File: src/rtl/idx_arbiter.sv
// Round-robin arbiter with burst limit in front of the idx delay pipeline.
// A shadow shift register tags each word leaving the pipeline with its owner.
module idx_arbiter #(
  parameter int N_REQ    = 4,
  parameter int IDX_W    = 4,
  parameter int PIPE_LAT = 3,
  parameter int BURST    = 2
) (
  input  logic                           clk,
  input  logic                           reset,
  input  logic [N_REQ-1:0]               req,
  input  logic [N_REQ-1:0]               en_mask,
  input  logic [N_REQ*IDX_W-1:0]         idx_in,
  output logic [N_REQ-1:0]               gnt,
  output logic [IDX_W-1:0]               idx_out,
  output logic                           resp_valid,
  output logic [$clog2(N_REQ)-1:0]       resp_id,
  output logic [$clog2(PIPE_LAT+1)-1:0]  inflight
);
  localparam int ID_W  = $clog2(N_REQ);
  localparam int CNT_W = $clog2(PIPE_LAT+1);
  localparam int BC_W  = $clog2(BURST+1);

  logic [ID_W-1:0]     r_owner;
  logic [BC_W-1:0]     r_burst;
  logic [PIPE_LAT-1:0] r_v_sr;
  logic [ID_W-1:0]     r_id_sr [PIPE_LAT];
  logic [CNT_W-1:0]    r_inflight;

  logic [N_REQ-1:0]    w_elig;
  logic                w_grant_vld;
  logic [ID_W-1:0]     w_grant_id;
  logic [ID_W-1:0]     w_owner_next;
  logic [BC_W-1:0]     w_burst_next;
  logic [N_REQ-1:0]    w_gnt;
  logic [PIPE_LAT-1:0] w_v_next;
  logic [CNT_W-1:0]    w_cnt_next;

  // Grant selection: repeat within burst, else rotate scanning owner+1 .. owner.
  always_comb begin
    w_elig       = req & en_mask;
    w_grant_vld  = 1'b0;
    w_grant_id   = '0;
    w_owner_next = r_owner;
    w_burst_next = '0;
    if (!reset && (|w_elig)) begin
      w_grant_vld = 1'b1;
      if (w_elig[r_owner] && (r_burst != '0) && (r_burst < BC_W'(BURST))) begin
        w_grant_id   = r_owner;
        w_burst_next = r_burst + BC_W'(1);
      end else begin
        // Descending scan so the closest eligible id after owner wins last.
        for (int k = N_REQ; k >= 1; k--) begin
          if (w_elig[(int'(r_owner) + k) % N_REQ])
            w_grant_id = ID_W'((int'(r_owner) + k) % N_REQ);
        end
        w_owner_next = w_grant_id;
        w_burst_next = BC_W'(1);
      end
    end
  end

  always_comb begin
    w_gnt   = '0;
    idx_out = '0;
    if (w_grant_vld) begin
      w_gnt[w_grant_id] = 1'b1;
      idx_out = idx_in[int'(w_grant_id)*IDX_W +: IDX_W];
    end
  end

  assign gnt = w_gnt;

  always_comb begin
    w_v_next    = '0;
    w_v_next[0] = w_grant_vld;
    for (int i = 1; i < PIPE_LAT; i++)
      w_v_next[i] = r_v_sr[i-1];
    w_cnt_next = '0;
    for (int i = 0; i < PIPE_LAT; i++)
      w_cnt_next = w_cnt_next + CNT_W'(w_v_next[i]);
  end

  always_ff @(posedge clk or posedge reset) begin
    if (reset) begin
      r_owner    <= ID_W'(N_REQ-1);
      r_burst    <= '0;
      r_v_sr     <= '0;
      r_inflight <= '0;
      for (int i = 0; i < PIPE_LAT; i++)
        r_id_sr[i] <= '0;
    end else begin
      r_owner    <= w_owner_next;
      r_burst    <= w_burst_next;
      r_v_sr     <= w_v_next;
      r_inflight <= w_cnt_next;
      r_id_sr[0] <= w_grant_vld ? w_grant_id : '0;
      for (int i = 1; i < PIPE_LAT; i++)
        r_id_sr[i] <= r_id_sr[i-1];
    end
  end

  assign resp_valid = r_v_sr[PIPE_LAT-1];
  assign resp_id    = r_id_sr[PIPE_LAT-1];
  assign inflight   = r_inflight;

endmodule

File: config.mk
export PLATFORM = asap7
export DESIGN_NAME = idx_arbiter
export DESIGN_NICKNAME = d
export VERILOG_FILES = /design/src/rtl/idx_arbiter.sv
export SDC_FILE = /design/constraint.sdc
export NUM_CORES = 1
export LEC_CHECK = 0
export BUFFER_PORTS_ARGS = -buffer_cell BUFx2_ASAP7_75t_R
export CAP_MARGIN = 20
export CORE_UTILIZATION = 50
export CORNER = BC
export DETAILED_ROUTE_END_ITERATION = 10
export PLACE_DENSITY = 0.81
export SYNTH_ARGS = -nofsm -noshare
export SYNTH_HDL_FRONTEND = slang
export SYNTH_SLANG_ARGS = --single-unit
File: constraint.sdc
# times in ps, capacitances in fF
create_clock -name clk -period 280 [get_ports clk]
set_input_delay 42 -clock clk [delete_from_list [all_inputs] [get_ports clk]]
set_output_delay 42 -clock clk [all_outputs]
set_load 2 [all_outputs]
### Word-level counts from Yosys, hierarchy flattened

Index checks and enable logic that the tools add are counted.

* register bits: 15
* bits of input ports: 26
* output and inout bits: 13
* word-level logic and storage cells: 67

* add/subtract/negate cells: 7
* magnitude comparators: 8
* shift-type cells: 1
* mux-type cells: 28
* bitwise operators: 5
* reductions and logical operators: 11

Operators with widths (count)
* $mux W2: 9
* $lt A3 B4 Y1 const B: 4
* $shiftx A16 B5 Y4: 1
* $mux W1: 11
* $bmux W1 S2: 5
* $mux W4: 2
* $reduce_or A2 Y1: 4
* $add A2 B1 Y2 const B: 3
* $lt A2 B3 Y1 const B: 2
* $add A2 B2 Y2 const B: 2
* $and A1 B1 Y1 const A: 4
* $and A4 B4 Y4: 1
* $logic_and A1 B1 Y1: 4
* $reduce_or A4 Y1: 1
* $add A1 B1 Y2: 1
* $add A2 B1 Y2: 1
* $demux W1 S2: 1
* $ge A2 B1 Y1 const B: 1
* $lt A2 B2 Y1 const B: 1
* $reduce_bool A2 Y1: 1
* $logic_not A1 Y1: 1

### Longest topological paths before layout

Gate-level depths: netlist of the first run.

* depth in word-level cells: 17
* mapped depth: 9

### Worst setup path after synthesis of the first run

No wires, ideal clock.

* path kind: register to output
* from: register r_owner[0]
* to: output idx_out[0]
* arrival time: 213.1 ps
* path slack: 24.9 ps
* cell stages (with the launch flop): 10
* path buffers: 1
* cells stage by stage: DFFASRHQNx1 > BUFx6f > AND3x1 > AO211x2 > AND4x1 > AO211x2 > INVx5 > OR2x2 > OA211x2 > AO21x2

* word-level cells in the longest chain between the ends: 12

RTL lines
* start: declaration: RTL line 24 `logic [ID_W-1:0] r_owner;`
* start signal: assignment: RTL line 86 `r_owner <= ID_W'(N_REQ-1);`
* start signal: assignment: RTL line 93 `r_owner <= w_owner_next;`
* $add A2 B1 Y2: RTL line 54, 55
* $bmux W1 S2: RTL line 54 `if (w_elig[(int'(r_owner) + k) % N_REQ])`
* $mux W1 (implied by the code) (2 in series): RTL line 54
* $mux W2 (4 in series): RTL line 54
* $mux W2 (*): RTL line 48 `if (w_elig[r_owner] && (r_burst != '0) && (r_burst < BC_W'(BURST))) begin`
* $mux W2 (*): RTL line 46 `if (!reset && (|w_elig)) begin`
* $shiftx A16 B5 Y4 (*): RTL line 68 `idx_out = idx_in[int'(w_grant_id)*IDX_W +: IDX_W];`
* $mux W4 (*): RTL line 66 `if (w_grant_vld) begin`
* end: declaration: RTL line 15 `output logic [IDX_W-1:0] idx_out,`

Mark *: on every way between the ends. The rest lies on a longest branch, timed or not. The select of a mux whose other input is x is not followed.

### Worst setup path in the final report of the first run

* from: register r_owner[0]
* to: output idx_out[3]

The elaborated chain is that of the path after synthesis.

==> results of run 1 <==
## placed cells by master, fill, tap and decap left out, types with 2 or more instances in the layout
| cell type | n |
|---|---|
| AO221x1 | 2 |
| AO21x2 | 4 |
| BUFx3 | 17 |
| BUFx6f | 3 |
| AO211x2 | 3 |
| BUFx2 | 33 |
| TIEHIx1 | 15 |
| DFFASRHQNx1 | 15 |
| OR2x2 | 4 |
| OA21x2 | 2 |
| AOI21x1 | 2 |
| AND2x2 | 13 |
| NAND2x1 | 4 |
| AO21x1 | 8 |
| AND3x1 | 4 |
| INVx2 | 2 |
| OA211x2 | 5 |
| INVx1 | 17 |
## worst max-delay path, cell delays in order, from the launching register on
cell and delay (ps):
DFFASRHQNx1 56, AND3x1 27, AO211x2 22, AND4x1 22, AO211x2 24, INVx5 7, OR2x2 16, OA211x2 24
AO21x2 18, BUFx3 13
## stage by stage
step	TNS, ps	power [mW]
3_5_place_dp	-1.96	0.202
5_1_grt	-184	0.296
2_1_floorplan	0	0.172
4_1_cts	-128	0.279
3_3_place_gp	0	0.200
6_report	-133	0.286
## logic make-up after synthesis
kind of cell,Yosys count
AOI/OAI and AO/OA,28
adders and majority gates,1
buffers and inverters,23
DFF,15
other,1
and+or+nand+nor,30
## sequential cells by signal, summed over array words and instances, names as in the netlist
register	count
r_burst	2
inflight	2
resp_id	2
r_owner	2
r_v_sr	3
r_id_sr	4
## routing by layer
| metal | part of all wire | up-vias |
|---|---|---|
| M4 | 0.11 | 23 |
| M3 | 0.49 | 61 |
| M7 | 0 | - |
| M6 | 0 | 0 |
| M5 | 0.080 | 0 |
| M1 | - | 433 |
| M2 | 0.32 | 577 |
## power groups by stage
stage	combinational [mW]	clock, mW	sequential, mW
floorplan	0.0900	0	0.0820
global placement	0.115	0	0.0852
detailed placement	0.116	0	0.0854
CTS	0.130	0.0652	0.0830
global route	0.144	0.0683	0.0837
finish	0.138	0.0646	0.0832
## worst max path at each step
stage,start,endpoint,cells after the start
finish,r_owner[0],idx_out[3],9
detailed placement,r_owner[0],idx_out[3],9
floorplan,r_owner[0],idx_out[0],9
global route,r_owner[0],idx_out[0],9
global placement,r_owner[0],idx_out[2],9
CTS,r_owner[0],idx_out[3],9
## final cells by class
class | instances | area share
inverter | 19 | 0.0464
clock buffer | 4 | 0.0232
tie | 15 | 0.0337
multi-input combinational | 59 | 0.337
timing repair inverter | 1 | 0.00299
sequential | 15 | 0.292
timing repair buffer | 50 | 0.211
tap | 36 | 0.0539
## timing repair
item / 4_1_cts / 5_1_grt
setup buffers: 4 / 2
gates resized for setup: 10 / 2
gates cloned: 1 / 0
setup endpoints to repair: 8 / 8
pin swaps: 11 / 13
==> flow_summary.toml, run 1 <==
[route]
drt_iter0_drc = 34
postRouteAntennaNets = 0
drt-m2-wl_um = 87
wl_per_cell_um = 1.38
remaining_drc_errors = 0
m3WireLength_um = 135
viasPerCell = 5.50
firstDrtPassIters = 4
vias = 1094
totalWireLength_um = 274
m4_wirelength_um = 29

[grt]
busiest_layer = "M3"
use_m3 = 0.143
grt_use_m2 = 0.124
grt_start_max_net_pins = 16
grt_pass1_vias = 1149
track_usage = 0.0685
overflow = 0
grt_pass1_wl_um = 458
use_m4 = 0.0320

[timing]
rsz0062_at_grt = "true"
slew_viol_final = 0
min_period_over_period = 1.10
slew_headroom = 0.695
clock.fmax_mhz = 3260
hold_violations = 0
report.final.setup_viol = 8
fin_crit_ps = 307
tightest_slew_ps = 97.6
skew_ps = 2.14
fin_hold_ws_ps = 30.2
setup_slack_ps = -26.9

[finish]
final_area_um2 = 19.5
drive_gt1_frac = 0.552
antenna_cells = 0
final.fill_count = 130
ff_latch_area_um2 = 5.69
fin_util = 0.781
multi_input_area_um2 = 6.56
final-instance-count-excl-fill = 199
fin_nets = 191
area_delta_synth_final_pct = 45.1

[clock_tree]
numCtsBuffers = 3
h-tree-depth = 1
cts_tree = "built"
clock-root-buffer = "BUFx2"
clk_path_buf_depth = 2
clock-sinks = 15
clkLatencyLatePin_ps = 31
cts.reportedPaths.clkPinSlew_ps = 19
cts_hold_buf = 0

[logic_synthesis]
synth_compound_area_frac = 0.252
synth_ff_type = "DFFASRHQNx1"
syn_area_per_cell_um2 = 0.137
synthMostInstantiatedCell = "INVx1"
synth-simple-area-share = 0.212
synth_top_cells_by_count = "INVx1 (18), DFFASRHQNx1 (15), AND2x2 (13)"
syn_area_um2 = 13.4
ys_seq_elements = 15
synth_area_leaders = "DFFASRHQNx1 (42%), AND2x2 (8.5%), INVx1 (5.9%)"
synth_comb_area_leader = "compound AO/OA/AOI/OAI gates"
syn_inst = 98
yosysTopAreaCell = "DFFASRHQNx1"
ys_seq_area_frac = 0.423
postSynth.asyncResetShare = 1.00
synth_fa_ha_area_frac = 0.0152
yosys_warnings = 1
synth.top_cell.area_share = 0.423
yosysUniqueCellTypes = 25
synthXorXnorAreaFrac = 0

[power_and_ir_drop]
swShare = 0.342
static-leakage-power_nw = 10.3
pwr-share-clk = 0.226
powerDensity_nw_per_um2 = 14700
power_switching_uw = 98.0
irDropWorstVdd_v = 0.00582
seqPwrFrac = 0.291
p_int_uw = 188
power_frac_comb = 0.484

[floorplanning]
dieArea_um2 = 51.6
rows = 18
pin_count = 39
core-area_um2 = 24.9
die_x_um = 7.18
die_h_um = 7.18
start_util = 0.539

[worst_setup_path]
reg2reg_from = "r_owner[0]"
cp.required_ps = 238
rr_worst_depth = 8
startpoint_type = "register"
critPathCaptureType = "output pin"
crit_type = "register to output pin"
r2r-end = "r_owner[1]"
ff2ff_setup_slack_ps = 72
critPathArrivalTime_ps = 265
path_max_fanout = 5

[status]
status = "finished with violations"
failed_checks = "setup timing"

[placed_design]
post-dp-hpwl_um = 221
dp.cells = 188
dpl_worst_slack_ps = -0.669
placed_area_um2 = 18.1
io_buffers = 38
gp_congestion = 0.523

[min_path]
hold_class = "input pin to async pin"

[run]
drv_cap = 0
Note: power is estimated with default switching activity, not from simulation.
==> inputs of run 2 (changes only) <==
--- a/config.mk
+++ b/config.mk
@@ -9,2 +9,3 @@
 export CAP_MARGIN = 20
+export CORE_ASPECT_RATIO = 0.8
 export CORE_UTILIZATION = 50
@@ -13,2 +14,3 @@
 export PLACE_DENSITY = 0.81
+export REMOVE_ABC_BUFFERS = 1
 export SYNTH_ARGS = -nofsm -noshare
==> constraint.sdc (replaced) <==
# times in ps, capacitances in fF
create_clock -name clk -period 280 [get_ports clk]
set_input_delay 14 -clock clk [delete_from_list [all_inputs] [get_ports clk]]
set_output_delay 14 -clock clk [all_outputs]
set_load 2 [all_outputs]
==> flow_summary.toml, run 2 (synthesis gave the netlist of run 1 again) <==
[finish]
final.fill_count = 133
largest_register = "r_id_sr"
reg.largest.list = "r_id_sr: 4 flops, r_v_sr: 3 flops"
layout_commonest_cell = "BUFx2"
drive_gt1_frac = 0.529
final-instance-count-excl-fill = 187
fin_nets = 183
largest_reg_flops = 4
area_delta_synth_final_pct = 36.6
multi_input_area_um2 = 6.43
antenna_cells = 0
final_cell_mix = "BUFx2 (37), INVx1 (16), DFFASRHQNx1 (15), TIEHIx1 (15), AND2x2 (13)"
ff_latch_area_um2 = 5.69

[floorplanning]
core-area_um2 = 24.7
start_util = 0.543
pin_count = 39
die_x_um = 7.79
dieArea_um2 = 51.7
rows = 16
die_h_um = 6.64

[timing]
rsz0062_at_grt = "true"
skew_ps = 1.83
report.final.setup_viol = 4
fin_crit_ps = 281
clock.fmax_mhz = 3560
slew_headroom = 0.707
hold_violations = 0
slew_viol_final = 0
tightest_slew_ps = 93.7
min_period_over_period = 1.00
setup_slack_ps = -1.28

[worst_setup_path]
critical-path-top-delay-family = "compound AO/OA/AOI/OAI gates"
cpMostUsedCell = "AO211x2"
crit_path_top_delay_cell = "DFFASRHQNx1"
path_max_fanout = 7
crit_buf_inv = 2
crit_type = "register to output pin"
critPathArrivalTime_ps = 267
critPathCaptureType = "output pin"
path_cells = "AND3x1, AO211x2, AND4x1, AO211x2, INVx5, OR2x2, OA211x2, AO21x2, BUFx3"
startpoint_type = "register"
cpPeakStageDelay_ps = 58
cp.required_ps = 266

[clock_tree]
numCtsBuffers = 3
clock-sinks = 15
clk_path_buf_depth = 2
cts.reportedPaths.clkPinSlew_ps = 20
cts_tree = "built"
clock-root-buffer = "BUFx2"
h-tree-depth = 1
clkLatencyLatePin_ps = 32

[power_and_ir_drop]
static-leakage-power_nw = 9.21
powerDensity_nw_per_um2 = 14600
power_uw = 268
irDropWorstVdd_v = 0.00750

[placed_design]
gp_congestion = 0.498
dp.cells = 179
io_buffers = 38
post-dp-hpwl_um = 215

[grt]
overflow = 0
grt_start_max_net_pins = 16
grt_pass1_vias = 1096
grt_pass1_wl_um = 468
track_usage = 0.0722

[route]
drt_iter0_drc = 51
postRouteAntennaNets = 0
remaining_drc_errors = 0
vias = 1035
viasPerCell = 5.53
wl_per_cell_um = 1.41
totalWireLength_um = 263
firstDrtPassIters = 3

[min_path]
hold_class = "input pin to async pin"

[status]
failed_checks = "setup timing"
status = "finished with violations"

[run]
drv_cap = 0
run 2: cell count changes in the layout (fill, tap and decap cells not counted):
cell,delta
BUFx2,+4
NAND3x1,+1
BUFx3,-8
INVx1,-1
BUFx6f,-3
NAND3x2,-1
run 2: routing by layer:
layer	GRT usage	wire [µm]
M2	0.136	78
M3	0.140	123
M4	0.0518	47
M5	0.0296	13
M6	0	0
M7	0	0
run 2: final timing paths:
kind,from,end,slack [ps],cells after the start
max in group asynchronous,reset,r_owner[1],237,2
hold reg to reg,r_id_sr[3],resp_id[1],31,1
setup reg to reg,r_owner[0],r_owner[1],93,6
min in group clk,reset,r_id_sr[5],18,3
hold / removal,reset,r_id_sr[4],0.9,2
setup / recovery,r_owner[0],idx_out[3],-1,9
run 2: area by class of cell:
class,count,area share
inverters,19,0.0501
tie cells,15,0.0358
multi-input cells,59,0.351
clock buffers,4,0.0246
flip-flops and latches,15,0.310
repair buffers,43,0.178
well taps,32,0.0509
run 2: where the power goes:
part | switching (mW) | total, mW | leakage (nW) | internal (mW)
sequential | 0.00792 | 0.0837 | 1.66 | 0.0757
clock | 0.0260 | 0.0644 | 0.359 | 0.0385
combinational | 0.0587 | 0.120 | 7.20 | 0.0611
run 2: timing repair:
item | 4_1_cts | 5_1_grt
hold buffers | 0 | 0
pin swaps | 4 | 2
endpoints found under the setup margin | 4 | 4
resized for setup | 5 | 1
setup buffers | 4 | 0
cloned | 0 | 0
run 2: per-stage QoR:
step           utilization  hold WS, ps  instance area (µm²)  setup TNS, ps  setup WS (ps)
2_1_floorplan            -         20.4                 13.7              0           33.2
3_3_place_gp         0.706         30.9                 17.5              0           27.0
3_5_place_dp         0.706         31.2                 17.5              0           22.8
4_1_cts              0.741         1.90                 18.3          -1.72         -0.606
5_1_grt              0.742         1.94                 18.3          -33.3          -8.84
6_report             0.742        0.905                 18.3          -4.36          -1.28
==> inputs of run 3 (changes only) <==
PLACE_DENSITY = not set   (was 0.81)
PLACE_DENSITY_LB_ADDON = 0.1   (was not set)
==> flow_summary.toml, run 3 (synthesis gave the netlist of run 1 again) <==
[status]
status = "finished with violations"
failed_checks = "setup timing"

[grt]
grt_pass1_vias = 1045
grt_pass1_wl_um = 425
track_usage = 0.0658
overflow = 0
grt_start_max_net_pins = 16

[timing]
final.setup.tns_ps = -1.22
clock.fmax_mhz = 3560
slew_headroom = 0.698
setup_slack_ps = -0.525
fin_crit_ps = 281
hold_violations = 0
tightest_slew_ps = 96.7
rsz0062_at_grt = "true"
skew_ps = 2.00
slew_viol_final = 0
report.final.setup_viol = 4
min_period_over_period = 1.00

[floorplanning]
dieArea_um2 = 51.7
die_x_um = 7.79
core-area_um2 = 24.7
pin_count = 39
start_util = 0.543
rows = 16
die_h_um = 6.64

[power_and_ir_drop]
power_switching_uw = 91.9
pwr-share-clk = 0.247
seqPwrFrac = 0.314
swShare = 0.348
power_frac_comb = 0.439
p_int_uw = 172
static-leakage-power_nw = 9.24
powerDensity_nw_per_um2 = 14400
power_uw = 264
irDropWorstVdd_v = 0.00595

[clock_tree]
cts_tree = "built"
clock-sinks = 15
numCtsBuffers = 3
clock-root-buffer = "BUFx2"
clk_path_buf_depth = 2
h-tree-depth = 1
cts_hold_buf = 0
cts.reportedPaths.clkPinSlew_ps = 20
clkLatencyLatePin_ps = 32

[finish]
final_cell_mix = "BUFx2 (37), INVx1 (17), DFFASRHQNx1 (15), TIEHIx1 (15), AND2x2 (13)"
layout_commonest_cell = "BUFx2"
antenna_cells = 0
largest_register = "r_id_sr"
final.fill_count = 142
area_delta_synth_final_pct = 36.5
largest_reg_flops = 4
drive_gt1_frac = 0.523
reg.largest.list = "r_id_sr: 4 flops, r_v_sr: 3 flops"
fin_util = 0.741
fin_nets = 183
ff_latch_area_um2 = 5.69
multi_input_area_um2 = 6.43

[worst_setup_path]
crit_end = "idx_out[0]"
rr_worst_depth = 6
startpoint_type = "register"
crit_start = "r_owner[0]"
ff2ff_setup_slack_ps = 94
critPathArrivalTime_ps = 267
cpMostUsedCell = "AO211x2"
r2r-end = "r_owner[1]"
reg2reg_from = "r_owner[0]"
cp.required_ps = 266
path_cells = "AND3x1, AO211x2, AND4x1, AO211x2, INVx5, OR2x2, OA211x2, AO21x2, BUFx3"
critPathCaptureType = "output pin"
crit_path_top_delay_cell = "DFFASRHQNx1"
crit_type = "register to output pin"
cpPeakStageDelay_ps = 57
path_max_fanout = 7

[route]
m3WireLength_um = 110
vias = 1027
wl_per_cell_um = 1.37
viasPerCell = 5.49
firstDrtPassIters = 2
m4_wirelength_um = 45
totalWireLength_um = 257
remaining_drc_errors = 0
drt_iter0_drc = 28
drt-m2-wl_um = 84
postRouteAntennaNets = 0

[min_path]
hold_class = "input pin to async pin"

[placed_design]
gp_congestion = 0.505
io_buffers = 38
post-dp-hpwl_um = 212

[run]
drv_cap = 0
==> run 3: cell count changes in the layout (fill, tap and decap cells not counted) <==
cell	delta
INVx1	+1
INVx2	-1
==> run 3: cell type report <==
class / instances / share of cell area
tie cells: 15 / 0.0358
repair buffers: 43 / 0.178
well taps: 32 / 0.0509
clock buffers: 4 / 0.0247
multi-input cells: 59 / 0.351
inverters: 19 / 0.0493
flip-flops and latches: 15 / 0.310
==> run 3: timing repair <==
action,4_1_cts,5_1_grt
setup buffers,4,0
endpoints found under the hold margin,0,0
pin swaps,1,1
setup endpoints to repair,4,4
resized for setup,5,0
==> run 3: power groups by stage <==
stage / combinational, mW / clock [mW] / sequential [mW]
6_report: 0.116 / 0.0652 / 0.0831
4_1_cts: 0.116 / 0.0660 / 0.0829
2_1_floorplan: 0.0790 / 0 / 0.0850
3_3_place_gp: 0.105 / 0 / 0.0859
3_5_place_dp: 0.106 / 0 / 0.0861
5_1_grt: 0.121 / 0.0683 / 0.0837
==> run 3: critical path, delay by kind of cell, from the launching register on <==
family	cells	cell delay [ps]
compound gates	4	89
simple gates	3	66
flops	1	57
buf+inv	2	21
==> run 3: stage by stage <==
step	area, µm²	std cells	setup slack, ps	hold WS (ps)
floorplan	13.7	108	33.2	20.4
global placement	17.5	179	26.4	31.1
detailed placement	17.5	179	22.0	31.4
CTS	18.3	187	0.705	2.60
global route	18.3	187	-7.88	3.64
finish	18.3	187	-0.525	2.22
==> run 3: worst min-delay path by stage <==
stage	startpoint	to	slack, ps	cells past startpoint
2_1_floorplan	reset	inflight[0]	20	1
3_3_place_gp	r_id_sr[3]	resp_id[1]	31	1
3_5_place_dp	r_id_sr[3]	resp_id[1]	31	1
4_1_cts	reset	r_v_sr[0]	3	2
5_1_grt	reset	r_v_sr[0]	4	2
6_report	reset	r_v_sr[0]	2	2
==> run 3: routing by layer <==
| metal | share of wire | global-route usage |
|---|---|---|
| M6 | 0 | 0 |
| M2 | 0.33 | 0.123 |
| M7 | 0 | 0 |
| M3 | 0.43 | 0.119 |
| M5 | 0.062 | 0.0348 |
| M4 | 0.18 | 0.0518 |
